`src/rtl/logit_pwl.sv`:
```
// Piecewise-linear logit: x = ln(p/(1-p)) in Q6.9, 3-stage valid/ready pipeline.
// Optional LOGIT_ROUND_EN: round half up on the interpolation shift instead of truncating.
module logit_pwl #(
    parameter logic [15:0] SAT_POS = 16'h1000,
    parameter logic [15:0] SAT_NEG = 16'hF000
) (
    input  logic        clk,
    input  logic        rst,
    input  logic        in_valid,
    output logic        in_ready,
    input  logic [15:0] p_in,
    output logic        out_valid,
    input  logic        out_ready,
    output logic [15:0] x_out
);

    localparam int unsigned DW    = 16;
    localparam int unsigned PRODW = 18;
    localparam logic [DW-1:0] P_ONE  = 16'h0200;
    localparam logic [DW-1:0] P_HALF = 16'h0100;

    typedef enum logic [1:0] {
        TAG_NORM = 2'd0,
        TAG_SATN = 2'd1,
        TAG_SATP = 2'd2,
        TAG_ZERO = 2'd3
    } tag_e;

    // Knot values L_k = logit(2^k/512)
    function automatic logic [DW-1:0] lut_l(input logic [2:0] k);
        logic [DW-1:0] r;
        case (k)
            3'd0:    r = 16'hF387;
            3'd1:    r = 16'hF4EB;
            3'd2:    r = 16'hF650;
            3'd3:    r = 16'hF7B7;
            3'd4:    r = 16'hF922;
            3'd5:    r = 16'hFA95;
            3'd6:    r = 16'hFC1C;
            default: r = 16'hFDCE;
        endcase
        return r;
    endfunction

    // Segment slopes D_k = L_(k+1) - L_k
    function automatic logic [9:0] lut_d(input logic [2:0] k);
        logic [9:0] r;
        case (k)
            3'd0:    r = 10'd356;
            3'd1:    r = 10'd357;
            3'd2:    r = 10'd359;
            3'd3:    r = 10'd363;
            3'd4:    r = 10'd371;
            3'd5:    r = 10'd391;
            3'd6:    r = 10'd434;
            default: r = 10'd562;
        endcase
        return r;
    endfunction

    function automatic logic [2:0] lead_one(input logic [7:0] v);
        logic [2:0] r;
        r = 3'd0;
        for (int i = 0; i < 8; i++) begin
            if (v[i]) r = 3'(i);
        end
        return r;
    endfunction

    logic              v1_q, v2_q, v3_q;
    tag_e              tag1_q, tag2_q;
    logic              neg1_q, neg2_q;
    logic [2:0]        k1_q, k2_q;
    logic [7:0]        off1_q;
    logic [PRODW-1:0]  prod2_q;
    logic [DW-1:0]     x_out_q;

    logic              ld1, ld2, ld3;
    tag_e              tag1_d;
    logic              neg1_d;
    logic [2:0]        k1_d;
    logic [7:0]        off1_d;
    logic [8:0]        q_c;
    logic [PRODW-1:0]  prod2_d;
    logic [DW-1:0]     x3_d;

    // A stage accepts when empty or when its successor is taking its contents
    assign ld3       = ~v3_q | out_ready;
    assign ld2       = ~v2_q | ld3;
    assign ld1       = ~v1_q | ld2;
    assign in_ready  = ld1;
    assign out_valid = v3_q;
    assign x_out     = x_out_q;

    // S1: classify, fold upper half onto lower half, locate segment
    always_comb begin
        tag1_d = TAG_NORM;
        neg1_d = 1'b0;
        k1_d   = 3'd0;
        off1_d = 8'd0;
        q_c    = 9'd0;
        if ($signed(p_in) <= $signed(16'sd0)) begin
            tag1_d = TAG_SATN;
        end else if ($signed(p_in) >= $signed(P_ONE)) begin
            tag1_d = TAG_SATP;
        end else begin
            neg1_d = (p_in > P_HALF);
            q_c    = neg1_d ? 9'(P_ONE - p_in) : p_in[8:0];
            if (q_c[8]) begin
                tag1_d = TAG_ZERO;
            end else begin
                k1_d   = lead_one(q_c[7:0]);
                off1_d = q_c[7:0] - (8'd1 << k1_d);
            end
        end
    end

    // S2: slope times offset within the segment
    assign prod2_d = PRODW'(lut_d(k1_q)) * PRODW'(off1_q);

    // S3: scale back by segment width, add knot, unfold sign, apply tags
    always_comb begin
        logic [PRODW-1:0] biased;
        logic [DW-1:0]    m;
        biased = prod2_q;
`ifdef LOGIT_ROUND_EN
        if (k2_q != 3'd0) biased = prod2_q + (PRODW'(1) << 3'(k2_q - 3'd1));
`endif
        m    = lut_l(k2_q) + DW'(biased >> k2_q);
        x3_d = neg2_q ? DW'(16'd0 - m) : m;
        case (tag2_q)
            TAG_SATN: x3_d = SAT_NEG;
            TAG_SATP: x3_d = SAT_POS;
            TAG_ZERO: x3_d = 16'h0000;
            default:  ;
        endcase
    end

    always_ff @(posedge clk or posedge rst) begin
        if (rst) begin
            v1_q    <= 1'b0;
            v2_q    <= 1'b0;
            v3_q    <= 1'b0;
            tag1_q  <= TAG_NORM;
            tag2_q  <= TAG_NORM;
            neg1_q  <= 1'b0;
            neg2_q  <= 1'b0;
            k1_q    <= 3'd0;
            k2_q    <= 3'd0;
            off1_q  <= 8'd0;
            prod2_q <= '0;
            x_out_q <= '0;
        end else begin
            if (ld1) begin
                v1_q <= in_valid;
                if (in_valid) begin
                    tag1_q <= tag1_d;
                    neg1_q <= neg1_d;
                    k1_q   <= k1_d;
                    off1_q <= off1_d;
                end
            end
            if (ld2) begin
                v2_q <= v1_q;
                if (v1_q) begin
                    tag2_q  <= tag1_q;
                    neg2_q  <= neg1_q;
                    k2_q    <= k1_q;
                    prod2_q <= prod2_d;
                end
            end
            if (ld3) begin
                v3_q <= v2_q;
                if (v2_q) x_out_q <= x3_d;
            end
        end
    end

endmodule
```
`config.mk`:
```
export PLATFORM = asap7
export DESIGN_NAME = logit_pwl
export DESIGN_NICKNAME = d
export VERILOG_FILES = /design/src/rtl/logit_pwl.sv
export SDC_FILE = /design/constraint.sdc
export NUM_CORES = 1
export LEC_CHECK = 0
export ABC_CLOCK_PERIOD_IN_PS = 1080
export BUFFER_PORTS_ARGS = -buffer_cell BUFx2_ASAP7_75t_R
export CAP_MARGIN = 40
export CORE_MARGIN = 1.5
export CORE_UTILIZATION = 60
export CORNER = TC
export CTS_CLUSTER_DIAMETER = 5
export DETAILED_ROUTE_END_ITERATION = 8
export PLACE_DENSITY_LB_ADDON = 0.2
export SLEW_MARGIN = 10
export SYNTH_ARGS = -nofsm -noshare
export SYNTH_HDL_FRONTEND = slang
export SYNTH_SLANG_ARGS = --single-unit
export TNS_END_PERCENT = 100
```
`constraint.sdc`:
```
# times in ps, capacitances in fF
create_clock -name clk -period 1080 [get_ports clk]
set_input_delay 108 -clock clk [delete_from_list [all_inputs] [get_ports clk]]
set_output_delay 108 -clock clk [all_outputs]
set_load 1 [all_outputs]
```
==> impl_metrics.json, run 1 <==
{
  "synth_adder_area_share": 0.0765,
  "critical_path_peak_fanout": 14,
  "floorplan.io_pins": 38,
  "grt_pass1_wl_um": 3340,
  "worst_hold_path_cell_count": 1,
  "multi_input_comb_area_um2": 77.1,
  "seq_power_share": 0.196,
  "die_height_um": 16.4,
  "final_antenna_net_count": 0,
  "ctsHoldBuffers": 0,
  "fin_util": 0.637,
  "total_die_area_um2": 269,
  "post-cts-setup-buffer-count": 0,
  "m2_length_um": 731,
  "postSynthRegisterBits": 56,
  "worst_path_largest_cell_delay_ps": 110,
  "final.setup_skew_ps": 6.14,
  "synth_comb_area_leader": "compound AO/OA/AOI/OAI gates",
  "layout_min_cycle_time_ps": 884,
  "seqCellArea_um2": 21.2,
  "clock_power_share": 0.090,
  "min_to": "prod2_q[16]",
  "crit-reg2reg-launch": "k1_q[0]",
  "core.rowCount": 49,
  "synthesis.instances": 892,
  "syn_to_final_growth_pct": 4.46,
  "async_flop_share": 1.00,
  "nFillCells": 1018,
  "synth_compound_area_frac": 0.281,
  "reg2regPathDepth": 22,
  "r2r_setup_slack_ps": 196,
  "detailedRoute.firstIterationViolations": 289,
  "power.net_switching_w": 0.000149,
  "route.top_layer_used": "M5",
  "rr_endpoint": "prod2_q[12]",
  "synthFlopType": "DFFASRHQNx1_ASAP7_75t_R",
  "clock-root-buffer": "BUFx4_ASAP7_75t_R",
  "cts_repair_resize_count": 0,
  "launch_point_of_the_worst_path": "k1_q[0]",
  "drt_pre_antenna_iters": 4,
  "cp_data_required_time_ps": 1136,
  "outcome": "finished, final reports clean",
  "synth_simple_gate_area_frac": 0.244,
  "worst_ep_arrival_time_ps": 940,
  "grt_pass1_vias": 7017,
  "post_synth_num_cell_types": 48,
  "setup_total_negative_slack_ps": 0,
  "timing.hold.worst.start": "prod2_q[16]",
  "cp_launch_type": "flip-flop",
  "synth_xor_area_frac": 0.115,
  "min_path_type": "flip-flop to flip-flop",
  "critical_path_class": "flip-flop to flip-flop",
  "antenna_cells": 0,
  "gp_congestion": 0.593,
  "dp_slack_ps": 207,
  "internal-power_w": 0.000188,
  "initial_core_util": 0.610,
  "cp_cell_sequence": "INVx1 > AND3x1 > OR2x2 > AND2x2 > AO221x1 > INVx1 > FAx1 > INVx1 > FAx1 > INVx1 > FAx1 > XNOR2x2 > OR2x2 > AO21x1 > AO21x1 > OA21x2 > OA21x2 > OA21x2 > OAI22x1 > AO21x1 > XNOR2x2 > AO21x1",
  "synth-warning-count": 1,
  "m4RoutedLength_um": 148,
  "p_per_area_nw_per_um2": 3000,
  "drive_gt1_frac": 0.363,
  "cts_tree": "done",
  "rsz0062_at_grt": "no",
  "cts-buffers-inserted": 5,
  "timing.critical_path.slowest_stage_cell": "DFFASRHQNx1_ASAP7_75t_R",
  "finalHoldViolations": 0,
  "switching_share": 0.442,
  "cellLeakagePower_nw": 90.7,
  "avgSynthCellArea_um2": 0.121,
  "clock_sinks": 56,
  "routed_wire_length_per_instance_um": 1.96,
  "routed-wl-m3_um": 1130,
  "clkSlewWorstSetupHoldPaths_ps": 33,
  "nNetsFinal": 994,
  "grt_start_max_net_pins": 57,
  "io_buffer_count": 37,
  "fmax_mhz": 1130,
  "drv.max_cap_violation_count": 0,
  "drc": 0,
  "combPwrFrac": 0.715,
  "area_of_the_core_um2": 176,
  "pins_over_their_slew_limit": 0,
  "synth.cell_area_um2": 108,
  "worstSetupEndpointType": "flip-flop",
  "grt_overflow": 0,
  "final_cycle_utilization_of_the_critical_path": 0.818,
  "synth_seq_area_share": 0.197,
  "total_routing_resource_utilization_after_global_routing": 0.0924,
  "place_hpwl_um": 1610,
  "routed_via_density": 7.60,
  "tightestPinTransition_ps": 243,
  "floorplan.die.width_um": 16.4,
  "cts.htree.levels": 2,
  "wirelength_um": 2050,
  "worst_slew_margin_rel": 0.241,
  "via_count": 7912,
  "holdWs_ps": 55.8,
  "clock_tree.buffer_depth": 2,
  "setup_violations": 0,
  "power.ir.vdd_worst_uv": 1350,
  "clkLatencyLatePin_ps": 62,
  "timing.final.ws_setup_ps": 196
}
==> cells in the final DEF, fill, tap and decap left out, types with 15 or more instances in the layout <==
cell type	count
OR3x1_ASAP7_75t_R	49
BUFx2_ASAP7_75t_R	38
AO32x1_ASAP7_75t_R	25
FAx1_ASAP7_75t_R	32
XNOR2x2_ASAP7_75t_R	54
NOR2x1_ASAP7_75t_R	49
AO21x1_ASAP7_75t_R	60
XOR2x2_ASAP7_75t_R	19
OR2x2_ASAP7_75t_R	26
TIEHIx1_ASAP7_75t_R	57
OAI21x1_ASAP7_75t_R	19
INVx1_ASAP7_75t_R	105
NAND2x1_ASAP7_75t_R	57
DFFASRHQNx1_ASAP7_75t_R	56
OA21x2_ASAP7_75t_R	65
OA211x2_ASAP7_75t_R	37
AND3x1_ASAP7_75t_R	15
AND2x2_ASAP7_75t_R	53
==> routing by layer <==
metal | global-route usage | up-vias
M7 | 0 | -
M6 | 0 | 0
M5 | 0.0164 | 0
M4 | 0.0110 | 41
M3 | 0.208 | 429
M2 | 0.208 | 4414
M1 | - | 3028
==> registers in the layout, summed over array words and instances, names as in the netlist <==
signal and flops:
neg1_q 1, v2_q 1, off1_q 7, k2_q 3, tag2_q 2, prod2_q 18
out_valid 1, k1_q 3, neg2_q 1, tag1_q 2, v1_q 1, x_out 16
==> power by group through the flow <==
stage	Combinational (W)	Clock, W	Sequential [W]
after global placement	0.000240	0	0.0000674
after CTS	0.000242	0.0000309	0.0000660
after floorplan	0.000222	0	0.0000642
after global routing	0.000252	0.0000326	0.0000666
final	0.000241	0.0000302	0.0000660
after detailed placement	0.000241	0	0.0000676
==> worst max-delay path: cells and delay by family (launching register included) <==
| kind | cells | cell delay, ps |
|---|---|---|
| simple gates | 4 | 145 |
| compound gates | 9 | 216 |
| flops | 1 | 110 |
| buf+inv | 4 | 116 |
| xor+xnor | 2 | 85 |
| fa+ha+maj | 3 | 202 |
==> kinds of logic (layout without fill, tap and decap cells) <==
logic type | Yosys count | count (layout)
and+or+nand+nor | 285 | 285
DFF | 56 | 56
buffers and inverters | 163 | 158
xor gates and xnor gates | 77 | 77
other | 2 | 58
AOI/OAI and AO/OA | 264 | 264
adders and majority gates | 45 | 45
==> through the flow <==
stage | total power [W] | area [µm²] | instances
final | 0.000338 | 112 | 1041
after CTS | 0.000338 | 112 | 1041
after global placement | 0.000307 | 112 | 1033
after floorplan | 0.000286 | 110 | 948
after detailed placement | 0.000308 | 112 | 1033
after global routing | 0.000351 | 112 | 1041
==> cells in the mapped netlist (all sizes together) (6+ instances only) <==
library cell / instances / area [µm²]
INV: 108 / 4.75
OR4: 13 / 1.33
OR2: 26 / 2.27
AOI22: 6 / 0.875
AND2: 53 / 4.64
OA211: 37 / 4.32
AO21: 60 / 5.25
BUF: 55 / 4.43
XNOR2: 58 / 9.36
AND4: 14 / 1.47
XOR2: 19 / 3.05
NAND2: 58 / 5.13
OAI22: 10 / 1.46
NOR2: 50 / 4.43
FA: 32 / 6.53
OR3: 49 / 4.29
OA21: 65 / 6.63
OAI21: 19 / 2.22
AND3: 16 / 1.52
AO32: 26 / 3.05
AOI21: 11 / 1.28
DFFASRHQN: 56 / 21.2
MAJ: 13 / 1.71
AO22: 7 / 0.933
==> worst max-delay path by stage <==
stage	end	slack (ps)	cells past startpoint
after detailed placement	prod2_q[12]	207	22
after floorplan	prod2_q[12]	291	22
final	prod2_q[12]	196	22
after global placement	prod2_q[12]	222	22
after global routing	prod2_q[12]	165	23
after CTS	prod2_q[12]	200	22
==> area by class of cell <==
type,count,share of cell area
inverter,108,0.0424
multi-input combinational,671,0.686
tie,58,0.0226
timing repair buffer,42,0.0279
clock inverter,2,0.00169
tap,98,0.0254
clock buffer,6,0.00519
sequential,56,0.189
No activity file was read; power rests on OpenSTA's default activity.
==> run 2, diff against run 1 <==
- ABC_AREA: default -> 1
- ABC_CLOCK_PERIOD_IN_PS: 1080 -> 830
- clock period: 1080 -> 830 ps (I/O delays scaled with it)
==> run 2 against run 1 <==
Sequential share of layout area fell by 2.0 points. First-iteration DRC count fell by 16%. Non-clock buffer count rose by 2. Critical endpoint is now prod2_q[14]. Largest power group unchanged.
==> impl_metrics.json, run 2 <==
{
  "wirelength_um": 2180,
  "routed_wire_length_per_instance_um": 1.77,
  "clock_sinks": 56,
  "switching_share": 0.451,
  "seq_power_share": 0.341,
  "gp_congestion": 0.591,
  "cts_tree": "done",
  "detailedRoute.firstIterationViolations": 242,
  "finalHoldViolations": 0,
  "cts_repair_resize_count": 0,
  "post_synth_most_frequent_cells": "INVx1_ASAP7_75t_R, NOR2x1_ASAP7_75t_R, OAI21x1_ASAP7_75t_R",
  "final_antenna_net_count": 0,
  "die_height_um": 17.1,
  "synth_seq_area_share": 0.177,
  "synth_area_leader_cell": "DFFASRHQNx1_ASAP7_75t_R",
  "power.net_switching_w": 0.0000946,
  "pins_over_their_slew_limit": 0,
  "async_flop_share": 1.00,
  "outcome": "finished, final reports clean",
  "drc": 0,
  "synth.most_common_cell": "INVx1_ASAP7_75t_R",
  "synthFlopType": "DFFASRHQNx1_ASAP7_75t_R",
  "grt_pass1_vias": 7940,
  "cts-buffers-inserted": 5,
  "io_buffer_count": 37,
  "core.rowCount": 51,
  "floorplan.io_pins": 38,
  "area_of_the_core_um2": 194,
  "critical_path_peak_fanout": 13,
  "routed_via_density": 6.96,
  "r2r_setup_slack_ps": 70,
  "place_hpwl_um": 1790,
  "drt_pre_antenna_iters": 4,
  "worst_slew_margin_rel": 0.442,
  "p_per_area_nw_per_um2": 1670,
  "clock-root-buffer": "BUFx4_ASAP7_75t_R",
  "internal-power_w": 0.000115,
  "worst_ep_arrival_time_ps": 805,
  "synth_top_cells_by_area": "DFFASRHQNx1_ASAP7_75t_R, OAI21x1_ASAP7_75t_R, NOR2x1_ASAP7_75t_R, AOI21x1_ASAP7_75t_R, NAND2x1_ASAP7_75t_R",
  "setup_violations": 0,
  "worstSetupEndpointType": "flip-flop",
  "postSynthRegisterBits": 56,
  "power.ir.vdd_worst_uv": 880,
  "clock_tree.buffer_depth": 2,
  "total_die_area_um2": 294,
  "tightestPinTransition_ps": 179,
  "final.setup_skew_ps": 6.04,
  "ctsHoldBuffers": 0,
  "cp_data_required_time_ps": 875,
  "grt_overflow": 0,
  "cts.htree.levels": 2,
  "floorplan.die.width_um": 17.1,
  "synthesis.instances": 1066,
  "syn_to_final_growth_pct": 4.67,
  "setup_total_negative_slack_ps": 0,
  "combPwrFrac": 0.448,
  "grt_start_max_net_pins": 57,
  "min_path_type": "input port to flip-flop",
  "post-cts-setup-buffer-count": 0,
  "critical_path_class": "flip-flop to flip-flop",
  "layout_common_cells": "INVx1_ASAP7_75t_R, NOR2x1_ASAP7_75t_R, OAI21x1_ASAP7_75t_R",
  "grt_pass1_wl_um": 3680,
  "fmax_mhz": 1320,
  "mostFrequentLayoutCell": "INVx1_ASAP7_75t_R",
  "drv.max_cap_violation_count": 0,
  "synth.cell_area_um2": 120,
  "flip_flop_count_of_the_largest_register_after_layout": 18,
  "clock_power_share": 0.210,
  "final_cycle_utilization_of_the_critical_path": 0.915,
  "cp_launch_type": "flip-flop",
  "clkLatencyLatePin_ps": 64,
  "initial_core_util": 0.618,
  "synth-warning-count": 1,
  "avgSynthCellArea_um2": 0.113,
  "drive_gt1_frac": 0.186,
  "clkSlewWorstSetupHoldPaths_ps": 37,
  "via_count": 8577,
  "register_containing_the_most_flip_flops_in_the_final_layout": "prod2_q",
  "layout_min_cycle_time_ps": 760,
  "area_share_of_the_leading_cell_type_in_the_synthesized_netlist": 0.177,
  "report.power.total_w": 0.000210,
  "nNetsFinal": 1181,
  "cellLeakagePower_nw": 110,
  "post_synth_num_cell_types": 42,
  "antenna_cells": 0,
  "rsz0062_at_grt": "no",
  "total_routing_resource_utilization_after_global_routing": 0.0908
}
[run 2: worst paths after layout]
path / startpoint / end / cells past startpoint
min in group asynchronous: rst / off1_q[6] / 3
max in group asynchronous: rst / prod2_q[16] / 4
min: out_ready / out_valid / 2
max reg2reg: k1_q[2] / prod2_q[14] / 21
max: k1_q[2] / prod2_q[14] / 21
min reg2reg: tag1_q[1] / tag1_q[1] / 1
[run 2: cell type report]
type                            instances  area, µm²
Timing Repair Buffer                   44       3.54
Clock inverter                          3      0.539
Clock buffer                            5      0.510
Sequential cell                        56       21.2
Fill cell                            1163       68.5
Inverter                              196       8.76
Tap cell                              102       2.97
Multi-Input combinational cell        768       85.5
Tie cell                               58       2.54
[run 2: power by group through the flow]
| stage | Sequential [W] | Combinational, W | Clock (W) |
|---|---|---|---|
| global placement | 0.0000735 | 0.0000932 | 0 |
| floorplan | 0.0000707 | 0.0000808 | 0 |
| finish | 0.0000716 | 0.0000940 | 0.0000441 |
| global route | 0.0000721 | 0.0000991 | 0.0000471 |
| CTS | 0.0000717 | 0.0000941 | 0.0000453 |
| detailed placement | 0.0000737 | 0.0000939 | 0 |
[run 2: critical path: stages, from the launching register on]
cell and delay (ps):
DFFASRHQNx1_ASAP7_75t_R 100, INVx1_ASAP7_75t_R 58, AND3x1_ASAP7_75t_R 59, NOR2x1_ASAP7_75t_R 26, FAx1_ASAP7_75t_R 50, INVx1_ASAP7_75t_R 19
FAx1_ASAP7_75t_R 43, INVx1_ASAP7_75t_R 20, FAx1_ASAP7_75t_R 42, INVx1_ASAP7_75t_R 20, FAx1_ASAP7_75t_R 63, INVx1_ASAP7_75t_R 14
AND2x2_ASAP7_75t_R 25, INVx1_ASAP7_75t_R 12, AND2x2_ASAP7_75t_R 27, AO21x1_ASAP7_75t_R 23, AO221x1_ASAP7_75t_R 25, INVx1_ASAP7_75t_R 13
OR3x1_ASAP7_75t_R 38, NAND3x1_ASAP7_75t_R 17, XOR2x2_ASAP7_75t_R 30, OAI21x1_ASAP7_75t_R 11
[run 2: cells by family (layout without fill, tap and decap cells)]
logic type                 after synthesis  count (layout)  synth area share
AOI/OAI and AO/OA                      321             321             0.297
xor gates and xnor gates                54              54            0.0722
adders and majority gates               32              32            0.0544
buffers and inverters                  240             248             0.110
DFF                                     56              56             0.177
other                                    2              58          0.000729
and+or+nand+nor                        361             361             0.289
[run 2: layer usage]
| layer | part of all wire | wire length [µm] | vias to the layer above | global-route usage |
|---|---|---|---|---|
| M7 | 0 | 0 | - | 0 |
| M6 | 0 | 0 | 0 | 0 |
| M5 | 0.017 | 36 | 0 | 0.0129 |
| M4 | 0.064 | 139 | 44 | 0.0132 |
| M3 | 0.55 | 1190 | 370 | 0.203 |
| M2 | 0.37 | 813 | 4740 | 0.206 |
| M1 | - | - | 3423 | - |
[run 2: through the flow]
| step | util | hold WS (ps) | area (µm²) | worst slack, ps | cells |
|---|---|---|---|---|---|
| after floorplan | - | 58.5 | 122 | 143 | 1122 |
| after global placement | 0.640 | 60.5 | 124 | 89.5 | 1223 |
| after detailed placement | 0.640 | 60.7 | 124 | 78.1 | 1223 |
| after CTS | 0.646 | 23.4 | 125 | 72.7 | 1231 |
| after global routing | 0.647 | 21.3 | 126 | 31.9 | 1232 |
| final | 0.647 | 25.9 | 126 | 70.4 | 1232 |
==> run 3, diff against run 2 <==
- ABC_AREA: 1 -> default
==> run 3 against run 2 <==
Critical path depth shrank 2. Global-route usage grew 0.35 points. First-iteration DRC count shrank 21%. Clock power shrank 10%. Power grew 110%. Sequential share of layout area grew 1.7 points. Via count shrank 7.6%. Die area shrank 8.5%. Sequential cell count is the same. Critical endpoint is now prod2_q[15]. Highest routed layer unchanged. Largest cell class unchanged. Combinational power grew to 3.3 times the previous value. Cell area shrank 9.0%.
==> impl_metrics.json, run 3 (synthesized netlist as in run 1, its figures left out) <==
{
  "rr_endpoint": "prod2_q[15]",
  "fin_util": 0.647,
  "clkLatencyLatePin_ps": 63,
  "fmax_mhz": 1260,
  "grt_overflow": 0,
  "worst_path_largest_cell_delay_ps": 127,
  "io_buffer_count": 37,
  "timing.critical_path.mode_cell": "FAx1_ASAP7_75t_R",
  "seq_power_share": 0.200,
  "power.ir.vdd_worst_uv": 1490,
  "setup_total_negative_slack_ps": 0,
  "final_antenna_net_count": 0,
  "detailedRoute.firstIterationViolations": 192,
  "drc": 0,
  "tightestPinTransition_ps": 245,
  "multi_input_comb_area_um2": 77.1,
  "cts-buffers-inserted": 5,
  "mostFrequentLayoutCell": "INVx1_ASAP7_75t_R",
  "critical_path_peak_fanout": 7,
  "min_path_type": "input port to flip-flop",
  "crit-reg2reg-launch": "k1_q[0]",
  "area_of_the_core_um2": 176,
  "pins_over_their_slew_limit": 0,
  "cts.htree.levels": 2,
  "seqCellArea_um2": 21.2,
  "setup_violations": 0,
  "grt_pass1_vias": 7258,
  "place_hpwl_um": 1660,
  "grt_pass1_wl_um": 3400,
  "layout_min_cycle_time_ps": 792,
  "worst_ep_arrival_time_ps": 835,
  "wirelength_um": 2060,
  "die_height_um": 16.4,
  "critical_path.endpoint": "prod2_q[15]",
  "finalHoldViolations": 0,
  "switching_share": 0.442,
  "drv.max_cap_violation_count": 0,
  "timing.critical_path.slowest_stage_cell": "FAx1_ASAP7_75t_R",
  "clock_sinks": 56,
  "cp_launch_type": "flip-flop",
  "nFillCells": 1053,
  "internal-power_w": 0.000246,
  "flip_flop_count_of_the_largest_register_after_layout": 18,
  "worst_slew_margin_rel": 0.236,
  "layout_common_cells": "INVx1_ASAP7_75t_R, OA21x2_ASAP7_75t_R, AO21x1_ASAP7_75t_R",
  "drive_gt1_frac": 0.376,
  "clock_power_share": 0.090,
  "rsz0062_at_grt": "no",
  "gp_congestion": 0.586,
  "via_count": 7923,
  "drt_pre_antenna_iters": 4,
  "grt_start_max_net_pins": 57,
  "register_containing_the_most_flip_flops_in_the_final_layout": "prod2_q",
  "cts_tree": "done",
  "cellLeakagePower_nw": 94.8,
  "r2r_setup_slack_ps": 38,
  "report.power.total_w": 0.000441,
  "clock-root-buffer": "BUFx4_ASAP7_75t_R",
  "floorplan.die.width_um": 16.4,
  "outcome": "finished, final reports clean",
  "cp_cell_sequence": "BUFx3 > XNOR2x2 > OR2x2 > NOR2x1 > FAx1 > INVx1 > FAx1 > INVx1 > FAx1 > INVx1 > FAx1 > OR3x1 > MAJx2 > OA21x2 > OA21x2 > MAJx2 > MAJx2 > XOR2x2 > AO21x1",
  "routed_via_density": 7.47,
  "worstSetupEndpointType": "flip-flop",
  "total_die_area_um2": 269,
  "clkSlewWorstSetupHoldPaths_ps": 33,
  "cp_data_required_time_ps": 874,
  "nNetsFinal": 1014,
  "final_cycle_utilization_of_the_critical_path": 0.954,
  "ctsHoldBuffers": 0,
  "holdWs_ps": 37.8,
  "routed_wire_length_per_instance_um": 1.94,
  "launch_point_of_the_worst_path": "k1_q[0]",
  "reg2regPathDepth": 19,
  "clock_tree.buffer_depth": 2,
  "core.rowCount": 49,
  "power.net_switching_w": 0.000195,
  "final.setup_skew_ps": 6.41,
  "antenna_cells": 0,
  "floorplan.io_pins": 38,
  "critical_path_class": "flip-flop to flip-flop",
  "total_routing_resource_utilization_after_global_routing": 0.0943,
  "p_per_area_nw_per_um2": 3860,
  "combPwrFrac": 0.710,
  "initial_core_util": 0.610,
  "syn_to_final_growth_pct": 6.14
}
## run 3: how the worst min path moves through the flow
stage | from | endpoint | depth (start not counted)
3_5_place_dp | prod2_q[0] | prod2_q[0] | 1
6_report | in_valid | v1_q | 2
5_1_grt | in_valid | v1_q | 2
3_3_place_gp | prod2_q[16] | prod2_q[16] | 1
4_1_cts | in_valid | v1_q | 2
2_1_floorplan | prod2_q[16] | prod2_q[16] | 1
## run 3: area by class of cell
class | count | share of cell area
multi-input combinational | 671 | 0.675
tie | 58 | 0.0222
clock buffer | 6 | 0.00510
sequential | 56 | 0.186
tap | 98 | 0.0250
inverter | 108 | 0.0417
clock inverter | 2 | 0.00166
timing repair buffer | 62 | 0.0433
## run 3: critical path: cells and delay by family, from the launching register on
family	cells	cell delay [ps]
XOR/XNOR	2	73
adder cells (fa/ha/maj)	7	346
buffers and inverters	4	90
AND/OR/NAND/NOR	3	114
AO/OA/AOI/OAI	3	61
flip-flops	1	85
## run 3: power groups by stage
stage / Sequential [W] / Combinational, W / Clock [W]
5_1_grt: 0.0000893 / 0.000327 / 0.0000428
6_report: 0.0000883 / 0.000313 / 0.0000397
2_1_floorplan: 0.0000835 / 0.000288 / 0
3_3_place_gp: 0.0000902 / 0.000311 / 0
3_5_place_dp: 0.0000904 / 0.000313 / 0
4_1_cts: 0.0000884 / 0.000313 / 0.0000400
## run 3: timing repair
action / in CTS / in global routing
resized for setup: 0 / 0
setup buffers: 0 / 2
endpoints found under the setup margin: 0 / 1
## run 3: per-layer routing
layer / routed length, µm / GRT usage
M4: 127 / 0.00971
M2: 732 / 0.208
M5: 46 / 0.0206
M6: 0 / 0
M3: 1150 / 0.213
M7: 0 / 0
## run 3: metrics by stage
step	worst slack, ps	cell area, µm²	cells
global placement	48.2	113	1051
finish	38.2	114	1061
floorplan	40.8	110	948
global route	6.42	114	1061
detailed placement	35.5	113	1051
CTS	29.4	114	1059
